$ cat src/rtl/pcs_pkg.sv
// Shared PCS character constants, TX scheduler state encoding and encoder payload.
package pcs_pkg;

    localparam logic [7:0] K28_5 = 8'hBC;   // comma / idle
    localparam logic [7:0] K28_1 = 8'h3C;   // start of frame
    localparam logic [7:0] K28_2 = 8'h5C;   // end of frame
    localparam logic [7:0] K28_3 = 8'h7C;   // underrun filler

    typedef enum logic [1:0] {
        ST_ALIGN = 2'd0,
        ST_IDLE  = 2'd1,
        ST_DATA  = 2'd2,
        ST_EOF   = 2'd3
    } tx_state_t;

    // One character as presented to the 8b/10b encoder.
    typedef struct packed {
        logic [7:0] data;
        logic       k;
    } enc_char_t;

    // Build a control (K) character.
    function automatic enc_char_t kchar(input logic [7:0] code);
        enc_char_t c;
        c.data = code;
        c.k    = 1'b1;
        return c;
    endfunction

endpackage

$ cat src/rtl/pcs_tx_scheduler_if.sv
// Upstream byte-stream handshake into the PCS TX scheduler.
interface pcs_tx_scheduler_if;

    logic       s_valid;
    logic [7:0] s_data;
    logic       s_last;
    logic       s_ready;

    modport master (output s_valid, output s_data, output s_last, input  s_ready);
    modport slave  (input  s_valid, input  s_data, input  s_last, output s_ready);

endinterface

$ cat src/rtl/pcs_tx_scheduler.sv
// PCS transmit sequencer: comma alignment, idle fill, SOF/EOF framing,
// minimum inter-frame gap and underrun filler insertion.
module pcs_tx_scheduler
    import pcs_pkg::*;
#(
    parameter int unsigned ALIGN_LEN = 16,
    parameter int unsigned IFG_LEN   = 2
) (
    input  logic                clk,
    input  logic                rst,
    input  logic                link_en,
    pcs_tx_scheduler_if.slave   up,
    output logic                enc_tx_en,
    output logic [7:0]          enc_data,
    output logic                enc_k,
    output logic                align_done,
    output logic                underrun
);

    localparam int unsigned ALIGN_W = ($clog2(ALIGN_LEN + 1) < 1) ? 1 : $clog2(ALIGN_LEN + 1);
    localparam int unsigned GAP_W   = ($clog2(IFG_LEN + 1) < 1) ? 1 : $clog2(IFG_LEN + 1);

    localparam logic [ALIGN_W-1:0] ALIGN_MAX  = ALIGN_W'(ALIGN_LEN);
    localparam logic [ALIGN_W-1:0] ALIGN_LAST = ALIGN_W'(ALIGN_LEN - 1);
    localparam logic [GAP_W-1:0]   GAP_MAX    = GAP_W'(IFG_LEN);

    tx_state_t          state, state_nxt;
    logic [ALIGN_W-1:0] align_cnt, align_cnt_nxt;
    logic [GAP_W-1:0]   gap_cnt, gap_cnt_nxt;
    enc_char_t          char_nxt;
    logic               align_done_nxt;
    logic               underrun_nxt;
    logic               gap_ok;

    // Byte is taken whenever a frame is open and the link is up.
    assign up.s_ready = (state == ST_DATA) && link_en;

    // Gap counter saturates at IFG_LEN, so equality means the gap is satisfied.
    assign gap_ok = (IFG_LEN == 0) || (gap_cnt == GAP_MAX);

    // Next-state, counter and next-character selection.
    always_comb begin
        state_nxt      = state;
        align_cnt_nxt  = align_cnt;
        gap_cnt_nxt    = gap_cnt;
        char_nxt       = kchar(K28_5);
        underrun_nxt   = 1'b0;
        align_done_nxt = (state != ST_ALIGN);

        if (!link_en) begin
            state_nxt      = ST_ALIGN;
            align_cnt_nxt  = '0;
            gap_cnt_nxt    = '0;
            align_done_nxt = 1'b0;
        end else begin
            case (state)
                ST_ALIGN: begin
                    if (align_cnt != ALIGN_MAX) begin
                        align_cnt_nxt = align_cnt + ALIGN_W'(1);
                    end
                    if (align_cnt == ALIGN_LAST) begin
                        state_nxt   = ST_IDLE;
                        gap_cnt_nxt = GAP_MAX;
                    end
                end
                ST_IDLE: begin
                    if (gap_ok && up.s_valid) begin
                        char_nxt  = kchar(K28_1);
                        state_nxt = ST_DATA;
                    end else if (gap_cnt != GAP_MAX) begin
                        gap_cnt_nxt = gap_cnt + GAP_W'(1);
                    end
                end
                ST_DATA: begin
                    if (up.s_valid) begin
                        char_nxt.data = up.s_data;
                        char_nxt.k    = 1'b0;
                        if (up.s_last) begin
                            state_nxt = ST_EOF;
                        end
                    end else begin
                        char_nxt     = kchar(K28_3);
                        underrun_nxt = 1'b1;
                    end
                end
                ST_EOF: begin
                    char_nxt    = kchar(K28_2);
                    gap_cnt_nxt = '0;
                    state_nxt   = ST_IDLE;
                end
                default: begin
                    state_nxt = ST_ALIGN;
                end
            endcase
        end
    end

    // State, counters and registered encoder-side outputs.
    always_ff @(posedge clk) begin
        if (rst) begin
            state      <= ST_ALIGN;
            align_cnt  <= '0;
            gap_cnt    <= '0;
            enc_tx_en  <= 1'b0;
            enc_data   <= K28_5;
            enc_k      <= 1'b1;
            align_done <= 1'b0;
            underrun   <= 1'b0;
        end else begin
            state      <= state_nxt;
            align_cnt  <= align_cnt_nxt;
            gap_cnt    <= gap_cnt_nxt;
            enc_tx_en  <= link_en;
            enc_data   <= char_nxt.data;
            enc_k      <= char_nxt.k;
            align_done <= align_done_nxt;
            underrun   <= underrun_nxt;
        end
    end

endmodule

$ cat src/flat_wrapper.sv
// flat-port wrapper written by rule: the top's interface ports become plain ports
module pcs_tx_scheduler_flat import pcs_pkg::*;
#(
    parameter int unsigned ALIGN_LEN = 16,
    parameter int unsigned IFG_LEN   = 2
)
  (clk, rst, link_en, enc_tx_en, enc_data, enc_k, align_done, underrun, up_s_valid, up_s_data, up_s_last, up_s_ready);
  pcs_tx_scheduler_if up_i ();
  input  logic clk;
  input  logic rst;
  input  logic link_en;
  output logic enc_tx_en;
  output logic [7:0] enc_data;
  output logic enc_k;
  output logic align_done;
  output logic underrun;
  input wire logic [$bits(up_i.s_valid)-1:0] up_s_valid;
  input wire logic [$bits(up_i.s_data)-1:0] up_s_data;
  input wire logic [$bits(up_i.s_last)-1:0] up_s_last;
  output wire logic [$bits(up_i.s_ready)-1:0] up_s_ready;
  assign up_i.s_valid = up_s_valid;
  assign up_i.s_data = up_s_data;
  assign up_i.s_last = up_s_last;
  assign up_s_ready = up_i.s_ready;
  pcs_tx_scheduler #(.ALIGN_LEN(ALIGN_LEN), .IFG_LEN(IFG_LEN)) u_core (.clk(clk), .rst(rst), .link_en(link_en), .up(up_i), .enc_tx_en(enc_tx_en), .enc_data(enc_data), .enc_k(enc_k), .align_done(align_done), .underrun(underrun));
endmodule
$ cat config.mk
export PLATFORM = asap7
export DESIGN_NAME = pcs_tx_scheduler_flat
export DESIGN_NICKNAME = d
export VERILOG_FILES = /design/src/rtl/pcs_pkg.sv /design/src/rtl/pcs_tx_scheduler_if.sv /design/src/rtl/pcs_tx_scheduler.sv /design/src/flat_wrapper.sv
export SDC_FILE = /design/constraint.sdc
export NUM_CORES = 1
export LEC_CHECK = 0
export BUFFER_PORTS_ARGS = -buffer_cell BUFx2_ASAP7_75t_R
export CAP_MARGIN = 20
export CORE_MARGIN = 1
export CORE_UTILIZATION = 52
export CORNER = BC
export CTS_CLUSTER_DIAMETER = 50
export DETAILED_ROUTE_END_ITERATION = 8
export PLACE_DENSITY = 0.79
export SLEW_MARGIN = 25
export SYNTH_ARGS = -nofsm -noshare
export SYNTH_HDL_FRONTEND = slang
export SYNTH_SLANG_ARGS = --single-unit
export TNS_END_PERCENT = 30
$ cat constraint.sdc
# times in ps, capacitances in fF
create_clock -name clk -period 170 [get_ports clk]
set_input_delay 8.5 -clock clk [delete_from_list [all_inputs] [get_ports clk]]
set_output_delay 8.5 -clock clk [all_outputs]
set_load 2 [all_outputs]
# == Yosys cells after proc, flatten, opt, wreduce, memory -nomap -nowiden ==
# Cells that the tools add are included.
# totals
register_bits,21
in_bits,13
word_cells,48
# op_classes
addsub,2
n_eq_ne,13
muxes,13
bitwise,2
reduce_logical,10
# op_table
cell,count
9-bit case mux with 3 select lines,1
9-bit two-way mux,2
2-bit two-way mux,7
"2-bit != test, second input constant",4
2-bit case mux with 4 select lines,1
4-bit AND reduction,2
"2-bit == test, second input constant",3
"2-bit by 1-bit != test with 1-bit output, second input constant",3
2-bit case mux with 3 select lines,1
"5-bit by 1-bit adder with 5-bit output, second input constant",1
"5-bit by 4-bit == test with 1-bit output, second input constant",1
"5-bit != test, second input constant",1
3-bit nonzero test,1
3-bit OR reduction,1
"2-bit by 1-bit adder with 2-bit output, second input constant",1
"2-bit by 1-bit == test with 1-bit output, second input constant",1
1-bit logical AND,2
2-bit logical NOT,1
1-bit NOT,2
2-bit AND reduction,1
2-bit nonzero test,1
2-bit OR reduction,1
1-bit two-way mux,1

# == Depth between registers and ports, before layout ==
# Gate-level depths: netlist of the first run.
# depth
word_depth,4
ltp_mapped,5
ltp_nobuf,3

# == Worst setup path before layout of the first run ==
# Ideal clock, no wire load.
# synth_timing
path_kind,reg2reg
start,register u_core.align_cnt[1]
end,register u_core.state[0]
arrival_ps,117.5
required_ps,154.6
slack_ps,37.1
stages_incl_launch_ff,4
n_path_buf,0
path_cell_list,DFFHQNx1 > OR4x2 > OAI21x1 > AND4x1
# synth_between
elab_chain_len,3
# synth_rtl
item,line_no,rtl
"start, declared",pcs_tx_scheduler.sv:28,"logic [ALIGN_W-1:0] align_cnt, align_cnt_nxt;"
"start signal, assigned",pcs_tx_scheduler.sv:111,align_cnt <= align_cnt_nxt;
5-bit by 4-bit == test with 1-bit output,pcs_tx_scheduler.sv:61,if (align_cnt == ALIGN_LAST) begin
2-bit by 1-bit != test with 1-bit output (no source line),-,
4-bit AND reduction (no source line),-,
"end signal, assigned",pcs_tx_scheduler.sv:110,state <= state_nxt;
"end, declared",pcs_tx_scheduler.sv:27,"tx_state_t state, state_nxt;"
# Every way passes these cells.
# A chain may end at the register's enable or synchronous reset.

# == Final worst setup path of the first run ==
# layout_timing
start,register u_core.state[1]
end,output up_s_ready
# layout_between
elab_chain_len,2
# layout_rtl
item,line_no,rtl
2-bit == test,pcs_tx_scheduler.sv:36,assign up.s_ready = (state == ST_DATA) && link_en;
1-bit logical AND,pcs_tx_scheduler.sv:36,
"end, declared",flat_wrapper.sv:20,output wire logic [$bits(up_i.s_ready)-1:0] up_s_ready;
# Every way passes these cells.

==> results of run 1 <==
==> worst min path at each step <==
| stage | startpoint | to | slack (ps) |
|---|---|---|---|
| after CTS | up_s_data[6] | u_core.enc_data[6] | 5 |
| after global placement | up_s_data[0] | u_core.enc_data[0] | 21 |
| final | up_s_data[6] | u_core.enc_data[6] | 5 |
| after global routing | up_s_data[6] | u_core.enc_data[6] | 4 |
| after floorplan | link_en | u_core.align_done | 8 |
| after detailed placement | up_s_data[0] | u_core.enc_data[0] | 21 |
==> sequential cells by signal, summed over array words and instances (netlist names) <==
| name | flops |
|---|---|
| u_core.align_cnt | 5 |
| u_core.underrun | 1 |
| u_core.enc_data | 8 |
| u_core.state | 2 |
| u_core.enc_k | 1 |
| u_core.gap_cnt | 2 |
| u_core.enc_tx_en | 1 |
| u_core.align_done | 1 |
==> synthesized netlist by cell type, types with 2 or more instances <==
cell / number
AND3x1: 7
NAND2x1: 3
OAI21x1: 3
AND2x2: 5
OA21x2: 8
OR2x2: 3
OR5x1: 2
AND4x1: 5
OA211x2: 4
BUFx6f: 2
OR4x1: 2
BUFx3: 3
AO21x1: 2
DFFHQNx1: 21
INVx1: 22
==> metrics by stage <==
step	cells	util (%)
2_1_floorplan	101	-
3_3_place_gp	158	63.89
3_5_place_dp	158	63.89
4_1_cts	181	70.89
5_1_grt	181	70.89
6_report	181	70.89
==> logic make-up after synthesis <==
logic type | Yosys count
flip-flops | 21
buffers and inverters | 28
AND/OR/NAND/NOR | 33
AO/OA/AOI/OAI | 19
==> power by group through the flow <==
| stage | Sequential [mW] | Combinational [mW] | Clock (mW) |
|---|---|---|---|
| 3_5_place_dp | 0.194 | 0.0190 | 0 |
| 3_3_place_gp | 0.194 | 0.0190 | 0 |
| 6_report | 0.187 | 0.0272 | 0.0866 |
| 5_1_grt | 0.187 | 0.0286 | 0.0926 |
| 4_1_cts | 0.187 | 0.0270 | 0.0866 |
| 2_1_floorplan | 0.194 | 0.0112 | 0 |
==> repair_timing <==
action | CTS | global route
hold endpoints to repair | 10 | 0
hold buffers | 19 | 0
resized for setup | 1 | 0
setup endpoints to repair | 1 | 0
==> worst register-to-register path: cells and delay by family (launching register included) <==
family | cells | stage delay (ps)
AND/OR/NAND/NOR | 2 | 44
buffers and inverters | 2 | 37
flip-flops | 1 | 61
==> cell type report <==
type / count / area share, %
multi-input cells: 52 / 31.01
repair buffers: 45 / 19.25
flip-flops and latches: 21 / 35.86
clock buffers: 4 / 1.704
inverters: 23 / 6.048
well taps: 36 / 6.133
==> layer usage <==
metal  vias to the layer above  part of all wire (%)
M1                         422                     -
M2                         518                    35
M7                           -                     0
M5                           0                   6.2
M6                           0                     0
M4                          18                   7.1
M3                          45                    50
==> reports/metrics.csv, run 1 <==
metric,value,unit
share of layout cells above drive strength 1,50.34,%
Simple-Gate Fraction of Synth Area,24.86,%
global-route M2 utilization,12.35,%
critical-path cell list,INVx1 > AND3x1 > BUFx2,
Post-DP Area,15.43,sq um
area of the multi-input gates,5.307,sq um
"Hold Vio Cnt, Final",0,
Register-to-Register Path Depth,4,
DRC,0,
total negative setup slack,0,ps
CP Launch Point,u_core.state[1],
Comb pwr share,9.0,%
routed len/inst,1.249,um
number of CTS-inserted buffers,3,
worst hold path depth,3,
"Seq/Total Area, Yosys",47.03,%
drt initial violations,11,
endpoints failing setup,0,
Netlist cell types,24,
ys async rst share,0,%
Clk pwr share,28.8,%
final net count,159,
switching share of power,22.46,%
Compound-Gate Fraction of Synth Area,15.90,%
CP Depth,3,
DPL Wire Length,156.7,um
main combinational cell family by area after synthesis,simple AND/OR/NAND/NOR gates,
Starting Density,53.93,%
power per cell area,17560,nW/um^2
routability cong.,0.4821,
Clock Skew,2.600,ps
width of the chip,7.003,um
filler instances,122,
Area contributors post-synth,"DFFHQNx1, INVx1, OA21x2",
Setup crit end kind,output pin,
slowest CP cell,DFFHQNx2,
MaxCap Viol Count,0,
status,finished clean,
Fmax,6.074,GHz
DR pass1 iterations,2,
worst min-delay path class,input pin to flop,
number of global-route vias before repair,946,
P&R area growth vs syn,31.47,%
worst slew pin tran,68.66,ps
Core Area,24.14,sq um
M4 wire length,16,um
Global Route M3 Usage,12.27,%
Critical Path Source Type,flop,
Synth Cell Area,13.02,sq um
clk slew on worst S/H paths,25,ps
largest net degree at the start of global routing,15,
Flop pwr share,62.1,%
CP max stage delay,61,ps
Routed Antenna Nets,0,
first-pass GRT wire length,382,um
cell taking the most area after synthesis,DFFHQNx1,
Yosys reg bits,21,
DIE HEIGHT,7.003,um
CTS Buffer Depth,2,
TritonCTS clock tree,built,
Psw,0.06751,mW
most frequent cells in the layout,"BUFx2, INVx1, DFFHQNx1",
Crit path max-delay family,flip-flops,
adder-cell share of the synthesized area,0,%
Worst Path Buf+Inv,2,
final instance area,17.12,sq um
Hold Slack,5.101,ps
leak pwr,10.94,nW
post-synthesis xor/xnor area fraction,0,%
Worst Setup EP,up_s_ready,
Slew HR,78.54,%
final wirelength,226,um
fin. max-slew vios,0,
Critical Path RT,162,ps
CTS root buffer,BUFx2,
"commonest non-fill, non-tap cell in the layout",BUFx2,
register area,6.138,sq um
Post-CTS Setup Inserts,0,
Top Usage Layer GRT,M2,
yosys warns,1,
cells after synthesis,101,
Synth Net Count,114,
DR vias/cell,5.541,
Mean Syn Cell Area,0.1289,sq um
Clock Sinks,21,
grt ovf,0,
diode count,0,
Die Area,49.04,sq um
Setup CP Type,flop to output pin,
Setup WS post-layout,5.366,ps
fin crit share,96.84,%
total power,0.3005,mW
worst-path fanout max,10,
Vias,1003,
FF-to-FF End,u_core.enc_data[1],
Top Ports,26,
WL M3,114,um
gr usage total,5.979,%
Peak supply drop,0.006991,V
top cell type's share of synthesized area,47.03,%
M2 WL,80,um
grt M4 use,1.516,%
row cnt,18,
"Clk Latency, worst-skew pair",34,ps
Most used DFF post-synth,DFFHQNx1,
P_int,0.2330,mW
"setup slack, reg-to-reg",24,ps
RSZ-0062 raised after global routing,no,
htree depth,1,
r2r startpoint,u_core.state[1],
I/O Buffers,25,
post-place setup slack,23.20,ps
final worst path period need,164.6,ps
"Arr. time, crit path",156,ps
Power figures use the tool's default switching activity.
==> run 2, diff against run 1 <==
--- a/config.mk
+++ b/config.mk
@@ -5,14 +5,16 @@
 export SDC_FILE = /design/constraint.sdc
 export NUM_CORES = 1
 export LEC_CHECK = 0
+export ABC_AREA = 1
+export ABC_CLOCK_PERIOD_IN_PS = 170
 export BUFFER_PORTS_ARGS = -buffer_cell BUFx2_ASAP7_75t_R
 export CAP_MARGIN = 20
 export CORE_MARGIN = 1
-export CORE_UTILIZATION = 52
+export CORE_UTILIZATION = 53
 export CORNER = BC
 export CTS_CLUSTER_DIAMETER = 50
 export DETAILED_ROUTE_END_ITERATION = 8
-export PLACE_DENSITY = 0.79
+export PLACE_DENSITY = 0.8
 export SLEW_MARGIN = 25
 export SYNTH_ARGS = -nofsm -noshare
 export SYNTH_HDL_FRONTEND = slang
==> reports/metrics.csv, run 2 <==
metric,value,unit
Post-DP Area,16.84,sq um
top flop regs,"u_core.enc_data: 8 flops, u_core.align_cnt: 5 flops",
DPL Wire Length,183.9,um
slowest CP cell,DFFHQNx1,
critical-path cell list,NAND2x2 > AOI21x1 > OR2x2 > AOI21x1,
Post-synth top cells,"INVx1, DFFHQNx1, NOR2x1",
max reg flops,8,
MaxCap Viol Count,0,
TritonCTS clock tree,built,
Setup crit end kind,flop,
number of global-route vias before repair,1045,
Largest Register,u_core.enc_data,
Mean Syn Cell Area,0.1258,sq um
Critical Path RT,194,ps
share of layout cells above drive strength 1,39.35,%
ys async rst share,0,%
row cnt,18,
number of CTS-inserted buffers,3,
Core Area,24.67,sq um
top cell type's share of synthesized area,43.48,%
Top Ports,26,
cell taking the most area after synthesis,DFFHQNx1,
Post-CTS Hold Fix Bufs,14,
largest net degree at the start of global routing,12,
status,finished clean,
power per cell area,16670,nW/um^2
Slew HR,78.83,%
CTS root buffer,BUFx2,
Area contributors post-synth,"DFFHQNx1, AOI21x1, INVx1",
fin. max-slew vios,0,
Yosys reg bits,21,
Compound-Gate Fraction of Synth Area,15.84,%
I/O Buffers,25,
gr usage total,6.337,%
CP max stage delay,59,ps
"Arr. time, crit path",182,ps
Clock Sinks,21,
most frequent cell after synthesis,INVx1,
cells after synthesis,112,
Most used DFF post-synth,DFFHQNx1,
"commonest non-fill, non-tap cell in the layout",BUFx2,
CTS Buffer Depth,2,
Simple-Gate Fraction of Synth Area,26.50,%
DIE HEIGHT,7.155,um
worst-path fanout max,9,
Die Area,51.19,sq um
Routed Antenna Nets,0,
grt ovf,0,
Vias,984,
"Clk Latency, worst-skew pair",34,ps
final worst path period need,157.2,ps
Setup CP Type,flop to flop,
diode count,0,
P&R area growth vs syn,28.88,%
adder-cell share of the synthesized area,0,%
Netlist cell types,22,
DRC,0,
clk slew on worst S/H paths,26,ps
Setup WS post-layout,12.82,ps
total negative setup slack,0,ps
main combinational cell family by area after synthesis,simple AND/OR/NAND/NOR gates,
width of the chip,7.155,um
"Seq/Total Area, Yosys",43.48,%
Post-CTS Setup Inserts,0,
Fmax,6.362,GHz
Critical Path Source Type,flop,
Synth Net Count,125,
DR pass1 iterations,2,
post-place setup slack,11.94,ps
Peak supply drop,0.007060,V
routed len/inst,1.225,um
fin crit share,92.46,%
post-synthesis xor/xnor area fraction,3.520,%
worst min-delay path class,input pin to flop,
worst slew pin tran,67.73,ps
drt initial violations,17,
final instance area,18.15,sq um
final wirelength,234,um
"Hold Vio Cnt, Final",0,
first-pass GRT wire length,423,um
DR vias/cell,5.152,
cell repeated most along the worst path,AOI21x1,
yosys warns,1,
final net count,169,
most frequent cells in the layout,"BUFx2, INVx1, DFFHQNx1",
Synth Cell Area,14.08,sq um
htree depth,1,
"Gates resized, CTS repair",0,
leak pwr,11.39,nW
endpoints failing setup,0,
Clock Skew,2.592,ps
RSZ-0062 raised after global routing,no,
routability cong.,0.4858,
Starting Density,57.09,%
filler instances,118,
[run 2: cells by family (layout without fill, tap and decap cells)]
group / Yosys count / in the layout
AOI/OAI and AO/OA: 21 / 21
xor gates and xnor gates: 3 / 3
buffers and inverters: 28 / 71
DFF: 21 / 21
and+or+nand+nor: 39 / 39
[run 2: layout make-up]
cell class | count | area [sq um] | share of cell area, %
inverter | 26 | 1.210 | 6.667
clock buffer | 4 | 0.2916 | 1.606
multi-input combinational | 63 | 6.459 | 35.58
sequential | 21 | 6.124 | 33.73
tap | 36 | 1.050 | 5.783
timing repair buffer | 41 | 3.018 | 16.63
[run 2: worst max-delay path, delay by kind of cell, from the launching register on]
kind	cells	cell delay [ps]
and+or+nand+nor	2	49
AOI/OAI and AO/OA	2	37
DFF	1	59
[run 2: final timing paths]
kind | startpoint | endpoint | slack (ps) | cells after the start
hold reg to reg | u_core.gap_cnt[1] | u_core.gap_cnt[1] | 43 | 1
hold / removal | up_s_data[6] | u_core.enc_data[6] | 4 | 3
setup reg to reg | u_core.state[1] | u_core.align_cnt[4] | 13 | 4
setup / recovery | u_core.state[1] | u_core.align_cnt[4] | 13 | 4
[run 2: where the power goes]
part / total [mW] / internal, mW / switching (mW)
logic: 0.0276 / 0.0150 / 0.0126
clock network: 0.0874 / 0.0316 / 0.0558
registers: 0.188 / 0.186 / 0.00157
[run 2: through the flow]
step | total power, mW | util, % | hold WS, ps | std cells
floorplan | 0.2070 | - | 8.506 | 112
global placement | 0.2156 | 68.26 | 20.68 | 173
detailed placement | 0.2159 | 68.26 | 20.67 | 173
CTS | 0.3042 | 73.58 | 3.307 | 191
global route | 0.3096 | 73.58 | 3.365 | 191
finish | 0.3025 | 73.58 | 4.262 | 191
[run 2: layer usage]
layer / part of all wire (%) / vias to the layer above / track usage (%) / wire (um)
M1: - / 431 / - / -
M2: 38 / 498 / 13.03 / 88
M3: 53 / 40 / 13.84 / 123
M4: 6.8 / 15 / 2.068 / 16
M5: 2.6 / 0 / 1.691 / 6
M6: 0 / 0 / 0 / 0
M7: 0 / - / 0 / 0
==> run 3, diff against run 2 <==
--- a/config.mk
+++ b/config.mk
@@ -14,7 +14,7 @@
 export CORNER = BC
 export CTS_CLUSTER_DIAMETER = 50
 export DETAILED_ROUTE_END_ITERATION = 8
-export PLACE_DENSITY = 0.8
+export PLACE_DENSITY = 0.9
 export SLEW_MARGIN = 25
 export SYNTH_ARGS = -nofsm -noshare
 export SYNTH_HDL_FRONTEND = slang
==> reports/metrics.csv, run 3 (synthesis results as in run 2) <==
metric,value,unit
fin util,73.29,%
drt initial violations,14,
grt ovf,0,
Clock Skew,3.213,ps
row cnt,18,
switching share of power,23.13,%
total negative setup slack,0,ps
Slew HR,78.77,%
status,finished clean,
I/O Buffers,25,
largest net degree at the start of global routing,12,
Starting Density,57.09,%
most frequent cells in the layout,"BUFx2, INVx1, DFFHQNx1",
"Hold Vio Cnt, Final",0,
"Gates resized, CTS repair",0,
worst slew pin tran,67.93,ps
P&R area growth vs syn,28.37,%
Clk pwr share,28.8,%
Core Area,24.67,sq um
Setup CP Type,flop to flop,
Critical Path Source Type,flop,
"Arr. time, crit path",183,ps
worst-path fanout max,9,
share of layout cells above drive strength 1,38.96,%
"commonest non-fill, non-tap cell in the layout",BUFx2,
endpoints failing setup,0,
DIE HEIGHT,7.155,um
Fmax,6.306,GHz
Top Ports,26,
routed len/inst,1.274,um
critical-path cell list,NAND2x2 > AOI21x1 > OR2x2 > AOI21x1,
worst min-delay path class,input pin to flop,
fin crit share,93.28,%
TritonCTS clock tree,built,
clk slew on worst S/H paths,25,ps
Comb pwr share,9.1,%
Flop pwr share,62.1,%
CP max stage delay,60,ps
htree depth,1,
final net count,168,
final worst path period need,158.6,ps
first-pass GRT wire length,392,um
DR pass1 iterations,2,
cell repeated most along the worst path,AOI21x1,
slowest CP cell,DFFHQNx1,
CTS root buffer,BUFx2,
number of global-route vias before repair,989,
MaxCap Viol Count,0,
Routed Antenna Nets,0,
Psw,0.06988,mW
DR vias/cell,5.232,
RSZ-0062 raised after global routing,no,
final wirelength,242,um
width of the chip,7.155,um
Clock Sinks,21,
diode count,0,
Largest Register,u_core.enc_data,
routability cong.,0.4616,
Setup crit end kind,flop,
power per cell area,16710,nW/um^2
leak pwr,11.35,nW
Peak supply drop,0.008497,V
Die Area,51.19,sq um
number of CTS-inserted buffers,3,
top flop regs,"u_core.enc_data: 8 flops, u_core.align_cnt: 5 flops",
Critical Path RT,194,ps
DPL Wire Length,186.8,um
fin. max-slew vios,0,
CTS Buffer Depth,2,
P_int,0.2322,mW
Post-CTS Setup Inserts,0,
gr usage total,6.004,%
"Clk Latency, worst-skew pair",35,ps
Vias,994,
max reg flops,8,
DRC,0,
==> run 3: worst paths after layout <==
path                            depth (start not counted)             endpoint  slack (ps)         startpoint
worst max-delay path                                    4  u_core.align_cnt[4]          11    u_core.state[1]
worst min-delay path                                    3     u_core.enc_tx_en           1            link_en
worst max register to register                          4  u_core.align_cnt[4]          11    u_core.state[1]
worst min register to register                          1    u_core.gap_cnt[1]          43  u_core.gap_cnt[1]
==> run 3: cell type report <==
class                      count  area (sq um)
fill                         117         6.590
multi-input combinational     63         6.459
sequential                    21         6.124
timing repair buffer          40         2.945
inverter                      26         1.210
tap                           36         1.050
clock buffer                   4        0.2916
==> run 3: timing repair <==
item	in CTS	in global routing
hold buffers	13	0
setup endpoints to repair	0	0
hold endpoints to repair	10	0
==> run 3: worst max-delay path: cells and delay by family, from the launching register on <==
kind               cells  cell delay (ps)
DFF                    1               59
and+or+nand+nor        2               50
AOI/OAI and AO/OA      2               38
==> run 3: metal layers <==
metal	vias to the layer above	wire length, um	part of all wire, %	track usage, %
M2	515	91	38	11.45
M3	35	115	48	12.45
M7	-	0	0	0
M1	429	-	-	-
M4	15	19	7.9	2.151
M6	0	0	0	0
M5	0	16	6.6	3.297
==> run 3: power groups by stage <==
stage	combinational (mW)	sequential, mW	clock (mW)
floorplan	0.0119	0.195	0
global placement	0.0206	0.195	0
detailed placement	0.0210	0.195	0
CTS	0.0276	0.187	0.0876
global route	0.0286	0.188	0.0928
finish	0.0275	0.188	0.0871
==> run 3: per-stage QoR <==
stage               power, mW  hold slack [ps]  instance area, sq um  worst slack (ps)  cells
floorplan              0.2070            8.506                 14.08             24.75    112
detailed placement     0.2162            21.13                 16.84             13.71    173
global placement       0.2157            20.78                 16.84             14.91    173
CTS                    0.3027           0.6638                 18.08             12.11    190
global route           0.3091           0.9035                 18.08             6.009    190
finish                 0.3021            1.047                 18.08             11.43    190
